$ cat src/rtl/cic_comb_decimator_pkg.sv
// Shared CIC constants and counter-width helpers, common to the integrator and comb halves
// so widths and stage counts stay consistent across the chain.
package cic_defs;

    localparam int CIC_BITS = 10;
    localparam int CIC_R    = 8;
    localparam int CIC_N    = 3;
    localparam int CIC_M    = 1;

    // A ratio of 1 still needs a one-bit counter so the keep logic stays uniform.
    function automatic int dec_cnt_w(input int r);
        return (r > 1) ? $clog2(r) : 1;
    endfunction

    function automatic int out_cnt_w(input int nm);
        return $clog2(nm + 1);
    endfunction

    localparam int DEC_CNT_W = dec_cnt_w(CIC_R);
    localparam int OUT_CNT_W = out_cnt_w(CIC_N * CIC_M);

endpackage

$ cat src/rtl/cic_comb_decimator_comb_stage.sv
// One CIC comb (differentiator) stage: y = x - x[n-M], modulo 2^BITS, registered output.
module cic_comb_stage #(
    parameter int BITS = 10,
    parameter int M    = 1
) (
    input  logic            clk,
    input  logic            rst_n,
    input  logic [BITS-1:0] in,
    input  logic            in_valid,
    output logic [BITS-1:0] out,
    output logic            out_valid
);

    logic signed [BITS-1:0] taps [M];
    logic signed [BITS-1:0] diff;

    // Result kept at BITS wide: the borrow is dropped so integrator wrap cancels exactly.
    function automatic logic signed [BITS-1:0] wrap_sub(
        input logic signed [BITS-1:0] a,
        input logic signed [BITS-1:0] b
    );
        return a - b;
    endfunction

    assign diff = wrap_sub(signed'(in), taps[M-1]);

    always_ff @(posedge clk or negedge rst_n) begin
        if (!rst_n) begin
            for (int i = 0; i < M; i++) taps[i] <= '0;
            out       <= '0;
            out_valid <= 1'b0;
        end else begin
            out_valid <= in_valid;
            if (in_valid) begin
                taps[0] <= signed'(in);
                for (int i = 1; i < M; i++) taps[i] <= taps[i-1];
                out <= unsigned'(diff);
            end
        end
    end

endmodule

$ cat src/rtl/cic_comb_decimator.sv
// CIC decimator back end: keeps every R-th valid integrator sample and runs it through
// N pipelined comb stages; ready strobes each new output, primed marks the flushed transient.
module cic_comb_decimator
    import cic_defs::*;
#(
    parameter int BITS = CIC_BITS,
    parameter int R    = CIC_R,
    parameter int N    = CIC_N,
    parameter int M    = CIC_M
) (
    input  logic            clk,
    input  logic            rst_n,
    input  logic [BITS-1:0] stream_in,
    input  logic            valid,
    output logic [BITS-1:0] stream_out,
    output logic            ready,
    output logic            primed
);

    localparam int            CW        = dec_cnt_w(R);
    localparam int            PW        = out_cnt_w(N * M);
    localparam logic [CW-1:0] CNT_LAST  = CW'(R - 1);
    localparam logic [PW-1:0] PRIME_CNT = PW'(N * M);

    logic [CW-1:0]          dec_cnt;
    logic                   keep;
    logic signed [BITS-1:0] data_p0;
    logic                   vld_p0;
    logic [BITS-1:0]        chain_data [N+1];
    logic [N:0]             chain_vld;
    logic [PW-1:0]          out_cnt;

    // Decimation: the counter only moves on valid cycles, so gaps are transparent.
    assign keep = valid && (dec_cnt == '0);

    always_ff @(posedge clk or negedge rst_n) begin
        if (!rst_n) begin
            dec_cnt <= '0;
        end else if (valid) begin
            dec_cnt <= (dec_cnt == CNT_LAST) ? '0 : dec_cnt + CW'(1);
        end
    end

    // Stage 0: register the kept sample.
    always_ff @(posedge clk or negedge rst_n) begin
        if (!rst_n) begin
            data_p0 <= '0;
            vld_p0  <= 1'b0;
        end else begin
            vld_p0 <= keep;
            if (keep) data_p0 <= signed'(stream_in);
        end
    end

    assign chain_data[0] = unsigned'(data_p0);
    assign chain_vld[0]  = vld_p0;

    // Stages 1..N: comb chain; each stage adds one cycle of latency.
    for (genvar k = 0; k < N; k++) begin : g_comb
        cic_comb_stage #(
            .BITS (BITS),
            .M    (M)
        ) u_stage (
            .clk       (clk),
            .rst_n     (rst_n),
            .in        (chain_data[k]),
            .in_valid  (chain_vld[k]),
            .out       (chain_data[k+1]),
            .out_valid (chain_vld[k+1])
        );
    end

    assign stream_out = chain_data[N];
    assign ready      = chain_vld[N];

    // Counting on the last stage's input valid lets primed rise together with that ready.
    always_ff @(posedge clk or negedge rst_n) begin
        if (!rst_n) begin
            out_cnt <= '0;
        end else if (chain_vld[N-1] && (out_cnt != PRIME_CNT)) begin
            out_cnt <= out_cnt + PW'(1);
        end
    end

    assign primed = (out_cnt == PRIME_CNT);

endmodule

$ cat config.mk
export PLATFORM = ihp-sg13g2
export DESIGN_NAME = cic_comb_decimator
export DESIGN_NICKNAME = d
export VERILOG_FILES = /design/src/rtl/cic_comb_decimator_pkg.sv /design/src/rtl/cic_comb_decimator_comb_stage.sv /design/src/rtl/cic_comb_decimator.sv
export SDC_FILE = /design/constraint.sdc
export NUM_CORES = 1
export LEC_CHECK = 0
export BUFFER_PORTS_ARGS = -buffer_cell sg13g2_buf_2
export CAP_MARGIN = 20
export CELL_PAD_IN_SITES_DETAIL_PLACEMENT = 1
export CELL_PAD_IN_SITES_GLOBAL_PLACEMENT = 1
export CORE_MARGIN = 22
export CORE_UTILIZATION = 54
export DETAILED_ROUTE_END_ITERATION = 16
export HOLD_SLACK_MARGIN = 0.1
export PLACE_DENSITY = 0.95
export RECOVER_POWER = 25
export SYNTH_ARGS = -nofsm -noshare
export SYNTH_HDL_FRONTEND = slang
export SYNTH_SLANG_ARGS = --single-unit
$ cat constraint.sdc
create_clock -name clk -period 2.7 [get_ports clk]
set_clock_uncertainty 0.2 [all_clocks]
set_input_delay 0.81 -clock clk [delete_from_list [all_inputs] [get_ports clk]]
set_output_delay 0.81 -clock clk [all_outputs]
set_load 0.02 [all_outputs]
=== After elaboration in Yosys (flattened, before gate mapping) ===
Index checks and enable logic that the tools add are counted.

* Muxes and demuxes: 1
* $add $sub $neg: 5
* Eq/ne operators: 3
* Reduce and logical (&&, ||, !) cells: 3

{| class="wikitable"
|+ Operators by type and width
! operator !! number
|-
| $sub A10 B10 Y10 || 3
|-
| $add A3 B1 Y3 const B || 1
|-
| $eq A3 B3 Y1 const B || 1
|-
| $logic_not A3 Y1 || 1
|-
| $mux W3 || 1
|-
| $add A2 B1 Y2 const B || 1
|-
| $eq A2 B2 Y1 const B || 1
|-
| $logic_and A1 B1 Y1 || 2
|-
| $ne A2 B2 Y1 const B || 1
|}

* Output and inout bits: 12
* Register bits: 79
* Word-level logic and storage cells: 25

=== Longest topological paths before layout ===
Gate-level depths: netlist of the first run.

* Word-level depth: 2
* Mapped depth: 9

=== Cells and area by module ===
Synthesis of the first run repeated with hierarchy kept, for this count alone.

* Cells, all modules: 450
* Area total of the unflattened synthesis: 8141.0 µm²

{| class="wikitable"
|+ By module, submodules not included
! module !! seq. area each (µm²) !! cells an instance !! times used !! area each (µm²)
|-
| cic_comb_stage || 1028.8 || 137 || 3 || 2336.9
|-
| cic_comb_decimator || 783.8 || 39 || 1 || 1130.4
|}

=== Worst setup path after synthesis of the first run ===
OpenSTA, ideal clock, no wires.

* Path kind: input to register
* Start: input port valid
* End: register data_p0[3]
* Stages: 4
* Arrival: 1.569 ns
* Setup time: 0.122 ns
* Setup slack: 0.809 ns
* Path through: inv_1 > nor4_1 > buf_1 > mux2_1

* Cells in the longest elaborated chain, start to end: 1

{| class="wikitable"
|+ Ends and longest elaborated chain
! element !! line !! source
|-
| start, declared || cic_comb_decimator.sv:14 || <nowiki>input logic valid,</nowiki>
|-
| $logic_and A1 B1 Y1 || cic_comb_decimator.sv:34 || <nowiki>assign keep = valid && (dec_cnt == '0);</nowiki>
|-
| named net keep || cic_comb_decimator.sv:26 || <nowiki>logic keep;</nowiki>
|-
| end signal, assigned || cic_comb_decimator.sv:51 || <nowiki>if (keep) data_p0 <= signed'(stream_in);</nowiki>
|-
| end, declared || cic_comb_decimator.sv:27 || <nowiki>logic signed [BITS-1:0] data_p0;</nowiki>
|}

The timed path passes the listed nets, and every way through them passes these cells.
A chain may end at the register's enable or synchronous reset.

=== Worst setup path after layout of the first run ===
* Start: register data_p0[1]
* End: register g_comb[0].u_stage.out[9]

* Cells in the longest elaborated chain, start to end: 1

{| class="wikitable"
|+ Ends and longest elaborated chain
! element !! line !! source
|-
| $sub A10 B10 Y10 || cic_comb_decimator_comb_stage.sv:22 || <nowiki>return a - b;</nowiki>
|-
| end signal, assigned || cic_comb_decimator_comb_stage.sv:37 || <nowiki>out <= unsigned'(diff);</nowiki>
|-
| end, declared || cic_comb_decimator_comb_stage.sv:10 || <nowiki>output logic [BITS-1:0] out,</nowiki>
|}

No other way between the ends.

==> results of run 1 <==
## layout make-up
class                      count  share of cell area
timing repair buffer          54              0.0577
sequential                    79               0.483
clock buffer                  17              0.0489
multi-input combinational    273               0.398
inverter                      12              0.0118
clock inverter                 1            0.000679
## registers in the layout (all words and copies together), names as in the netlist
register,cells
data_p0,10
dec_cnt,3
g_comb.u_stage.out,30
g_comb.u_stage.out_valid,3
g_comb.u_stage.taps,30
out_cnt,2
vld_p0,1
## kinds of logic after synthesis
| logic type | count (synthesis) | share of synthesized area |
|---|---|---|
| buffers and inverters | 40 | 0.0435 |
| and+or+nand+nor | 117 | 0.136 |
| xor gates and xnor gates | 53 | 0.104 |
| muxes | 48 | 0.118 |
| AOI/OAI and AO/OA | 55 | 0.0737 |
| DFF | 79 | 0.524 |
## stage by stage
step / instances / total power [mW] / utilization / setup WS [ns]
2_1_floorplan: 392 / 4.16 / - / 0.809
3_3_place_gp: 415 / 4.39 / 0.573 / 0.667
3_5_place_dp: 415 / 4.51 / 0.573 / 0.630
4_1_cts: 436 / 5.29 / 0.606 / 0.850
5_1_grt: 436 / 5.58 / 0.606 / 0.731
6_report: 436 / 5.25 / 0.606 / 0.854
## power by group through the flow
stage                     clock network (mW)  logic, mW  registers [mW]
after global placement                     0       1.70            2.69
after CTS                              0.755       1.82            2.72
after detailed placement                   0       1.78            2.73
after global routing                   0.802       2.01            2.77
after floorplan                            0       1.57            2.59
final                                  0.736       1.80            2.71
## cell usage after synthesis, types with 3 or more instances
cell type	instances
a21oi_1	27
a221oi_1	6
a22oi_1	3
and2_1	8
buf_1	26
dfrbpq_1	79
inv_1	11
mux2_1	47
nand2_1	23
nand2b_1	23
nand3_1	5
nor2_1	26
nor2b_1	18
nor3_1	4
o21ai_1	17
xnor2_1	43
xor2_1	10
## per-layer routing
metal / wire length (µm) / vias up / track usage
Metal3: 4080 / 17 / 0.0824
Metal5: 0 / - / 0
Metal4: 89 / 0 / 0
Metal1: - / 1464 / -
Metal2: 6110 / 1170 / 0.152
## how the worst min path moves through the flow
stage                                       endpoint  slack [ns]  depth (start not counted)
3_3_place_gp   g_comb[1].u_stage.out_valid$_DFF_PN0_        0.07                          0
5_1_grt                       dec_cnt[1]$_DFFE_PN0P_        0.12                          1
3_5_place_dp   g_comb[1].u_stage.out_valid$_DFF_PN0_        0.07                          0
4_1_cts                       out_cnt[1]$_DFFE_PN0P_        0.10                          1
2_1_floorplan  g_comb[0].u_stage.out_valid$_DFF_PN0_      -0.005                          0
6_report                      dec_cnt[1]$_DFFE_PN0P_        0.10                          1
==> reports/qor.yml, run 1 <==
status: "complete, but fails checks"
violations: "max-fanout violations"
synth_nets: 405
p_leak_nw: 337
yosys-top-cells-area: "dfrbpq_1 (52%), mux2_1 (12%), xnor2_1 (8.5%)"
clkSinkCount: 79
drv_fanout: 1
report.final.slew_viol_count: 0
worstSkewPairLatency_ns: 0.33
gr-total-overflow: 0
p_comb_frac: 0.343
path_depth: 8
area.sequential_mm2: 0.00387
clock-root-buffer: "buf_4"
yosysWarnings: 1
cp.required_ns: 2.71
nWellTaps: 0
ys_ff_latch: 79
reg2reg_slack_ns: 0.85
switching_power_mw: 1.45
post-route-min-period_ns: 1.85
drt_wl_total_mm: 10.3
wl_per_cell_um: 23.6
internal_power_mw: 3.80
clk_pin_slew_ns: 0.03
grt.total_usage: 0.0566
gp_congestion: 0.492
ys_types: 29
cts_tree: "built"
avgSynthCellArea_um2: 18.8
hpwl_mm: 7.78
worst_setup_path_startpoint: "data_p0[1]$_DFFE_PN0P_"
route.detailed.drc: 0
path_cells: "inv_16 > o21ai_1 > nand4_1 > a221oi_1 > nand3_1 > a22oi_1 > xnor2_1 > mux2_1"
cp-start-kind: "flip-flop"
finalCritPeriodShare: 0.684
rows: 30
area_growth_pct: 8.57
max_freq_mhz: 542
vias_per_cell: 6.08
max-clock-path-buffers: 2
cts_resized: 0
die_w_um: 161
tightest_slew_ns: 0.405
drive_gt1_frac: 0.106
die-area_mm2: 0.0259
core_area_mm2: 0.0132
dr.pass1.iters: 4
final_area_mm2: 0.00802
setup_viol: 0
cts_buffers: 17
pwr-share-seq: 0.516
r2r_start: "data_p0[1]$_DFFE_PN0P_"
critPathSlowestCell: "dfrbpq_1"
insertedDiodeCount: 0
switching_share: 0.276
final.fill_count: 812
slew_headroom: 0.838
crit_buf_inv: 1
start_util: 0.558
crit_fanout: 3
numPortBuffers: 24
critPathCaptureType: "flip-flop"
ios: 25
num_vias: 2651
final_common_cell: "dfrbpq_1"
hp-start: "dec_cnt[1]$_DFFE_PN0P_"
cpLargestDelayFamily: "compound AO/OA/AOI/OAI gates"
ys_seq_area_frac: 0.524
slowest_delay_ns: 0.32
crit_arrival_ns: 1.86
synth_top_area_share: 0.524
r2r_cells: 8
htree_levels: 4
r2r-end: "g_comb[0].u_stage.out[9]$_DFFE_PN0P_"
ir_drop_v: 0.0142
grt_pass1_wl_mm: 17.1
tns_ns: 0
antenna_found_initial: 0
synth.cell_area_mm2: 0.00738
rsz0062_at_grt: "no"
path_class: "flip-flop to flip-flop"
grt_max_degree: 17
place_area_mm2: 0.00758
clockPowerShare: 0.140
hold_class: "flip-flop to flip-flop"
crit_end: "g_comb[0].u_stage.out[9]$_DFFE_PN0P_"
post-cts-setup-buffers: 0
synth_ff_type: "dfrbpq_1"
finalNetCount: 450
grt_pass1_vias: 2819
route.antenna.remaining_nets: 0
syn_inst: 392
hold_viol: 0
yosysTopAreaCell: "dfrbpq_1"
die_y_um: 161
drt_iter0_drc: 95
mostFrequentLayoutCells: "dfrbpq_1 (79), mux2_1 (47), xnor2_1 (43)"
p_per_area_mw_per_mm2: 655
drv_cap: 0
cts_hold_buf: 3
multi_input_area_mm2: 0.00319
whs_ns: 0.100
Power figures use the tool's default switching activity.
==> run 2: changes to the inputs <==
--- a/config.mk
+++ b/config.mk
@@ -10,10 +10,10 @@
 export CELL_PAD_IN_SITES_DETAIL_PLACEMENT = 1
 export CELL_PAD_IN_SITES_GLOBAL_PLACEMENT = 1
 export CORE_MARGIN = 22
-export CORE_UTILIZATION = 54
+export CORE_UTILIZATION = 50
 export DETAILED_ROUTE_END_ITERATION = 16
 export HOLD_SLACK_MARGIN = 0.1
-export PLACE_DENSITY = 0.95
+export PLACE_DENSITY = 0.92
 export RECOVER_POWER = 25
 export SYNTH_ARGS = -nofsm -noshare
 export SYNTH_HDL_FRONTEND = slang
==> constraint.sdc (replaced) <==
create_clock -name clk -period 1.8 [get_ports clk]
set_clock_uncertainty 0.2 [all_clocks]
set_input_delay 0.54 -clock clk [delete_from_list [all_inputs] [get_ports clk]]
set_output_delay 0.54 -clock clk [all_outputs]
set_load 0.02 [all_outputs]
==> reports/qor.yml, run 2 (same netlist as run 1, synthesis figures left out) <==
nWellTaps: 0  # unchanged
ir_drop_v: 0.0142  # +0.12%
hold_class: "flip-flop to flip-flop"
die-area_mm2: 0.0274  # +5.8%
grt_max_degree: 17  # unchanged
gp_congestion: 0.476  # -3.1%
violations: "max-fanout violations"
numPortBuffers: 24  # unchanged
die_w_um: 166  # +2.9%
max_freq_mhz: 622  # +15%
place_area_mm2: 0.00761  # +0.50%
wl_metal2_mm: 6.16  # +0.75%
finalNetCount: 452  # +0.44%
clkSinkCount: 79  # unchanged
hold_viol: 0  # unchanged
tns_ns: 0  # unchanged
p_per_area_mw_per_mm2: 983  # +50%
post-route-min-period_ns: 1.61  # -0.239 ns
num_vias: 2649  # -0.075%
hpwl_mm: 7.68  # -1.3%
p_leak_nw: 398  # +18%
tightest_slew_ns: 0.238  # -0.168 ns
start_util: 0.519  # -0.0394
final_area_mm2: 0.00803  # +0.20%
mostFrequentLayoutCells: "dfrbpq_1 (78), mux2_1 (47), xnor2_1 (43)"
clk_pin_slew_ns: 0.03  # about the same
path_class: "flip-flop to flip-flop"
drive_gt1_frac: 0.119  # +0.0132
metal3WireLength_mm: 4.18  # +2.5%
htree_levels: 4  # unchanged
final.fill_count: 876  # +7.9%
die_y_um: 166  # +2.9%
rows: 31  # +3.3%
setup_viol: 0  # unchanged
crit_arrival_ns: 1.63  # -0.23 ns
route.detailed.drc: 0  # unchanged
area_growth_pct: 8.80
crit_fanout: 5  # +2
pre_cts_slack_ns: 0.119  # -0.510 ns
setup_ws_ns: 0.193  # -0.661 ns
slew_headroom: 0.905  # +0.0669
cp.required_ns: 1.82  # -0.89 ns
finalCritPeriodShare: 0.893  # +0.209
core_area_mm2: 0.0142  # +7.6%
report.final.slew_viol_count: 0  # unchanged
final_common_cell: "dfrbpq_1"
total_power_mw: 7.89  # +50%
cts_buffers: 17  # unchanged
insertedDiodeCount: 0  # unchanged
drv_cap: 0  # unchanged
max-clock-path-buffers: 2  # unchanged
ios: 25  # unchanged
cp-start-kind: "flip-flop"
clock-root-buffer: "buf_4"
area.sequential_mm2: 0.00387  # about the same
reg_top3: "g_comb.u_stage.out x30, g_comb.u_stage.taps x30, data_p0 x10"
critPathCaptureType: "flip-flop"
cts_tree: "built"
multi_input_area_mm2: 0.00319  # unchanged
status: "complete, but fails checks"
gr-total-overflow: 0  # unchanged
grt.total_usage: 0.0561  # -0.000483
route.antenna.remaining_nets: 0  # unchanged
rsz0062_at_grt: "no"
drt_iter0_drc: 98  # +3.2%
vias_per_cell: 6.05  # -0.53%
dr.pass1.iters: 6  # +2
drt_wl_total_mm: 10.5  # +1.7%
worstSkewPairLatency_ns: 0.34  # about the same
wl_per_cell_um: 23.9  # +1.2%
grt_pass1_wl_mm: 17.4  # +1.3%
antenna_found_initial: 0  # unchanged
drv_fanout: 1  # unchanged
grt_pass1_vias: 2874  # +2.0%
wl_metal4_um: 118  # +33%
## run 2: changes by cell type in the layout (fill, tap and decap cells not counted)
cell           before  now
dfrbpq_1           79   78
dfrbpq_2            0    1
buf_1              27   25
dlygate4sd3_1       3    2
buf_2              24   29
## run 2: timing repair
action,4_1_cts,5_1_grt
endpoints found under the hold margin,2,0
resized for setup,0,1
setup endpoints to repair,0,1
setup buffers,0,0
hold buffers,2,0
## run 2: layout make-up
class                           instances  share of cell area
Multi-Input combinational cell        273               0.397
Timing Repair Buffer                   56              0.0594
Sequential cell                        79               0.482
Clock buffer                           17              0.0488
Clock inverter                          1            0.000678
Inverter                               12              0.0117
## run 2: critical path, cell delays in order, from the launching register on
cell	delay [ns]
dfrbpq_1	0.20
nand2b_1	0.14
nand2_1	0.08
a221oi_1	0.09
nand3b_1	0.16
a21o_1	0.19
a221oi_1	0.20
xnor2_1	0.14
mux2_1	0.11
## run 2: routing by layer
| metal | share of wire | GRT usage |
|---|---|---|
| Metal2 | 0.59 | 0.149 |
| Metal5 | 0 | 0 |
| Metal3 | 0.40 | 0.0829 |
| Metal4 | 0.011 | 0 |
## run 2: metrics by stage
| stage | hold WS, ns | utilization | cells |
|---|---|---|---|
| after global placement | 0.0691 | 0.535 | 418 |
| after global routing | 0.116 | 0.565 | 438 |
| after floorplan | -0.00454 | - | 392 |
| final | 0.0993 | 0.565 | 438 |
| after CTS | 0.101 | 0.565 | 438 |
| after detailed placement | 0.0827 | 0.535 | 418 |
## run 2: path summary, 6_finish.rpt
check	start	endpoint	slack, ns	cells past startpoint
setup / recovery	g_comb[0].u_stage.out[0]$_DFFE_PN0P_	g_comb[1].u_stage.out[9]$_DFFE_PN0P_	0.19	8
hold / removal	g_comb[2].u_stage.out[9]$_DFFE_PN0P_	g_comb[2].u_stage.out[9]$_DFFE_PN0P_	0.1	2
setup reg to reg	g_comb[0].u_stage.out[0]$_DFFE_PN0P_	g_comb[1].u_stage.out[9]$_DFFE_PN0P_	0.19	8
hold reg to reg	g_comb[2].u_stage.out[9]$_DFFE_PN0P_	g_comb[2].u_stage.out[9]$_DFFE_PN0P_	0.1	2
max in group asynchronous	rst_n	g_comb[2].u_stage.out[3]$_DFFE_PN0P_	0.61	3
min in group asynchronous	rst_n	g_comb[0].u_stage.taps[9]$_DFFE_PN0P_	0.33	1
## run 2: power by group
group	internal [mW]	switching, mW	total [mW]
clock network	0.671	0.435	1.11
logic	1.51	1.21	2.71
registers	3.53	0.548	4.08
==> run 3: changes to the inputs <==
--- a/config.mk
+++ b/config.mk
@@ -14,7 +14,6 @@
 export DETAILED_ROUTE_END_ITERATION = 16
 export HOLD_SLACK_MARGIN = 0.1
 export PLACE_DENSITY = 0.92
-export RECOVER_POWER = 25
 export SYNTH_ARGS = -nofsm -noshare
 export SYNTH_HDL_FRONTEND = slang
 export SYNTH_SLANG_ARGS = --single-unit
==> reports/qor.yml, run 3 (same netlist as run 1, synthesis figures left out) <==
dr.pass1.iters: 6  # unchanged
core_area_mm2: 0.0142  # unchanged
report.final.slew_viol_count: 0  # unchanged
place_area_mm2: 0.00761  # unchanged
worstSkewPairLatency_ns: 0.34  # about the same
drt_iter0_drc: 86  # -12%
clk_pin_slew_ns: 0.03  # about the same
route.detailed.drc: 0  # unchanged
dp.cells: 418  # unchanged
clkSinkCount: 79  # unchanged
crit_arrival_ns: 1.63  # about the same
drv_cap: 0  # unchanged
area_growth_pct: 8.94
nWellTaps: 0  # unchanged
hpwl_mm: 7.68  # unchanged
grt.total_usage: 0.0561  # unchanged
tns_ns: 0  # unchanged
rows: 31  # unchanged
ir_drop_v: 0.0142  # -0.13%
whs_ns: 0.0993  # +0.0000110 ns
max-clock-path-buffers: 2  # unchanged
die_y_um: 166  # unchanged
numPortBuffers: 24  # unchanged
insertedDiodeCount: 0  # unchanged
pwr-share-seq: 0.517  # about the same
final_core_util: 0.565  # +0.000765
rsz0062_at_grt: "no"
ios: 25  # unchanged
tightest_slew_ns: 0.238  # +0.0000212 ns
wl_per_cell_um: 23.9  # +0.34%
finalNonFillerCells: 438  # unchanged
final.fill_count: 873  # -0.34%
cts_buffers: 17  # unchanged
grt_max_degree: 17  # unchanged
final_area_mm2: 0.00805  # +0.14%
wl_metal2_mm: 6.20  # +0.70%
path_class: "flip-flop to flip-flop"
setup_ws_ns: 0.194  # +0.00181 ns
finalCritPeriodShare: 0.892  # -0.00100
gp_congestion: 0.476  # unchanged
setup_viol: 0  # unchanged
multi_input_area_mm2: 0.00319  # unchanged
metal3WireLength_mm: 4.19  # +0.36%
max_freq_mhz: 623  # +0.11%
drv_fanout: 1  # unchanged
start_util: 0.519  # unchanged
grt_pass1_wl_mm: 17.4  # unchanged
antenna_found_initial: 0  # unchanged
p_comb_frac: 0.343  # about the same
switching_power_mw: 2.19  # about the same
cts_tree: "built"
p_leak_nw: 398  # about the same
status: "complete, but fails checks"
pre_cts_slack_ns: 0.119  # unchanged
die-area_mm2: 0.0274  # unchanged
post-cts-setup-buffers: 0  # unchanged
wl_metal4_um: 96  # -19%
area.sequential_mm2: 0.00387  # unchanged
crit_fanout: 5  # unchanged
post-route-min-period_ns: 1.61  # -0.00181 ns
clock-root-buffer: "buf_4"
num_vias: 2639  # -0.38%
cp.required_ns: 1.82  # about the same
switching_share: 0.277  # about the same
die_w_um: 166  # unchanged
slew_headroom: 0.905  # about the same
reg2reg_slack_ns: 0.19  # about the same
drive_gt1_frac: 0.126  # +0.00685
grt_pass1_vias: 2874  # unchanged
final_common_cell: "dfrbpq_1"
total_power_mw: 7.90  # about the same
cp-start-kind: "flip-flop"
htree_levels: 4  # unchanged
p_per_area_mw_per_mm2: 982  # -0.10%
internal_power_mw: 5.71  # about the same
clockPowerShare: 0.140  # about the same
vias_per_cell: 6.03  # -0.38%
finalNetCount: 452  # unchanged
hold_viol: 0  # unchanged
critPathCaptureType: "flip-flop"
gr-total-overflow: 0  # unchanged
drt_wl_total_mm: 10.5  # +0.34%
violations: "max-fanout violations"
reg_top3: "g_comb.u_stage.out x30, g_comb.u_stage.taps x30, data_p0 x10"
route.antenna.remaining_nets: 0  # unchanged
mostFrequentLayoutCells: "dfrbpq_1 (78), mux2_1 (47), xnor2_1 (43)"
hold_class: "flip-flop to flip-flop"
==> run 3: changes by cell type in the layout (fill, tap and decap cells not counted) <==
cell,previous run,this run
buf_2,29,31
buf_1,25,22
buf_4,1,2
==> run 3: worst paths after layout <==
kind	startpoint	end	depth (start not counted)
max	g_comb[0].u_stage.out[0]$_DFFE_PN0P_	g_comb[1].u_stage.out[9]$_DFFE_PN0P_	8
min	g_comb[2].u_stage.out[9]$_DFFE_PN0P_	g_comb[2].u_stage.out[9]$_DFFE_PN0P_	2
max reg2reg	g_comb[0].u_stage.out[0]$_DFFE_PN0P_	g_comb[1].u_stage.out[9]$_DFFE_PN0P_	8
min reg2reg	g_comb[2].u_stage.out[9]$_DFFE_PN0P_	g_comb[2].u_stage.out[9]$_DFFE_PN0P_	2
max in group asynchronous	rst_n	g_comb[1].u_stage.out[1]$_DFFE_PN0P_	3
min in group asynchronous	rst_n	g_comb[0].u_stage.taps[9]$_DFFE_PN0P_	1
==> run 3: power by group through the flow <==
stage	Sequential (mW)	Combinational (mW)	Clock (mW)
after CTS	4.09	2.74	1.13
after global routing	4.17	2.99	1.20
after global placement	4.04	2.57	0
final	4.08	2.71	1.11
after detailed placement	4.10	2.67	0
after floorplan	3.89	2.36	0
==> run 3: area by class of cell <==
type | instances | share of cell area
clock buffers | 17 | 0.0487
inverters | 12 | 0.0117
repair buffers | 56 | 0.0607
flip-flops and latches | 79 | 0.481
clock inverters | 1 | 0.000677
multi-input cells | 273 | 0.397
==> run 3: repair_timing <==
| item | CTS | global route |
|---|---|---|
| hold buffers | 2 | 0 |
| setup endpoints to repair | 0 | 1 |
| gates resized for setup | 0 | 1 |
| hold endpoints to repair | 2 | 0 |
==> run 3: worst max-delay path, stage by stage, from the launching register on <==
cell and delay [ns]:
dfrbpq_1 0.20, nand2b_1 0.14, nand2_1 0.08, a221oi_1 0.09
nand3b_1 0.16, a21o_1 0.20, a221oi_1 0.20, xnor2_1 0.14
mux2_1 0.11
==> run 3: metal layers <==
| layer | GRT usage | share of wire | vias up |
|---|---|---|---|
| Metal2 | 0.149 | 0.59 | 1164 |
| Metal1 | - | - | 1460 |
| Metal4 | 0 | 0.0092 | 0 |
| Metal3 | 0.0829 | 0.40 | 15 |
| Metal5 | 0 | 0 | - |
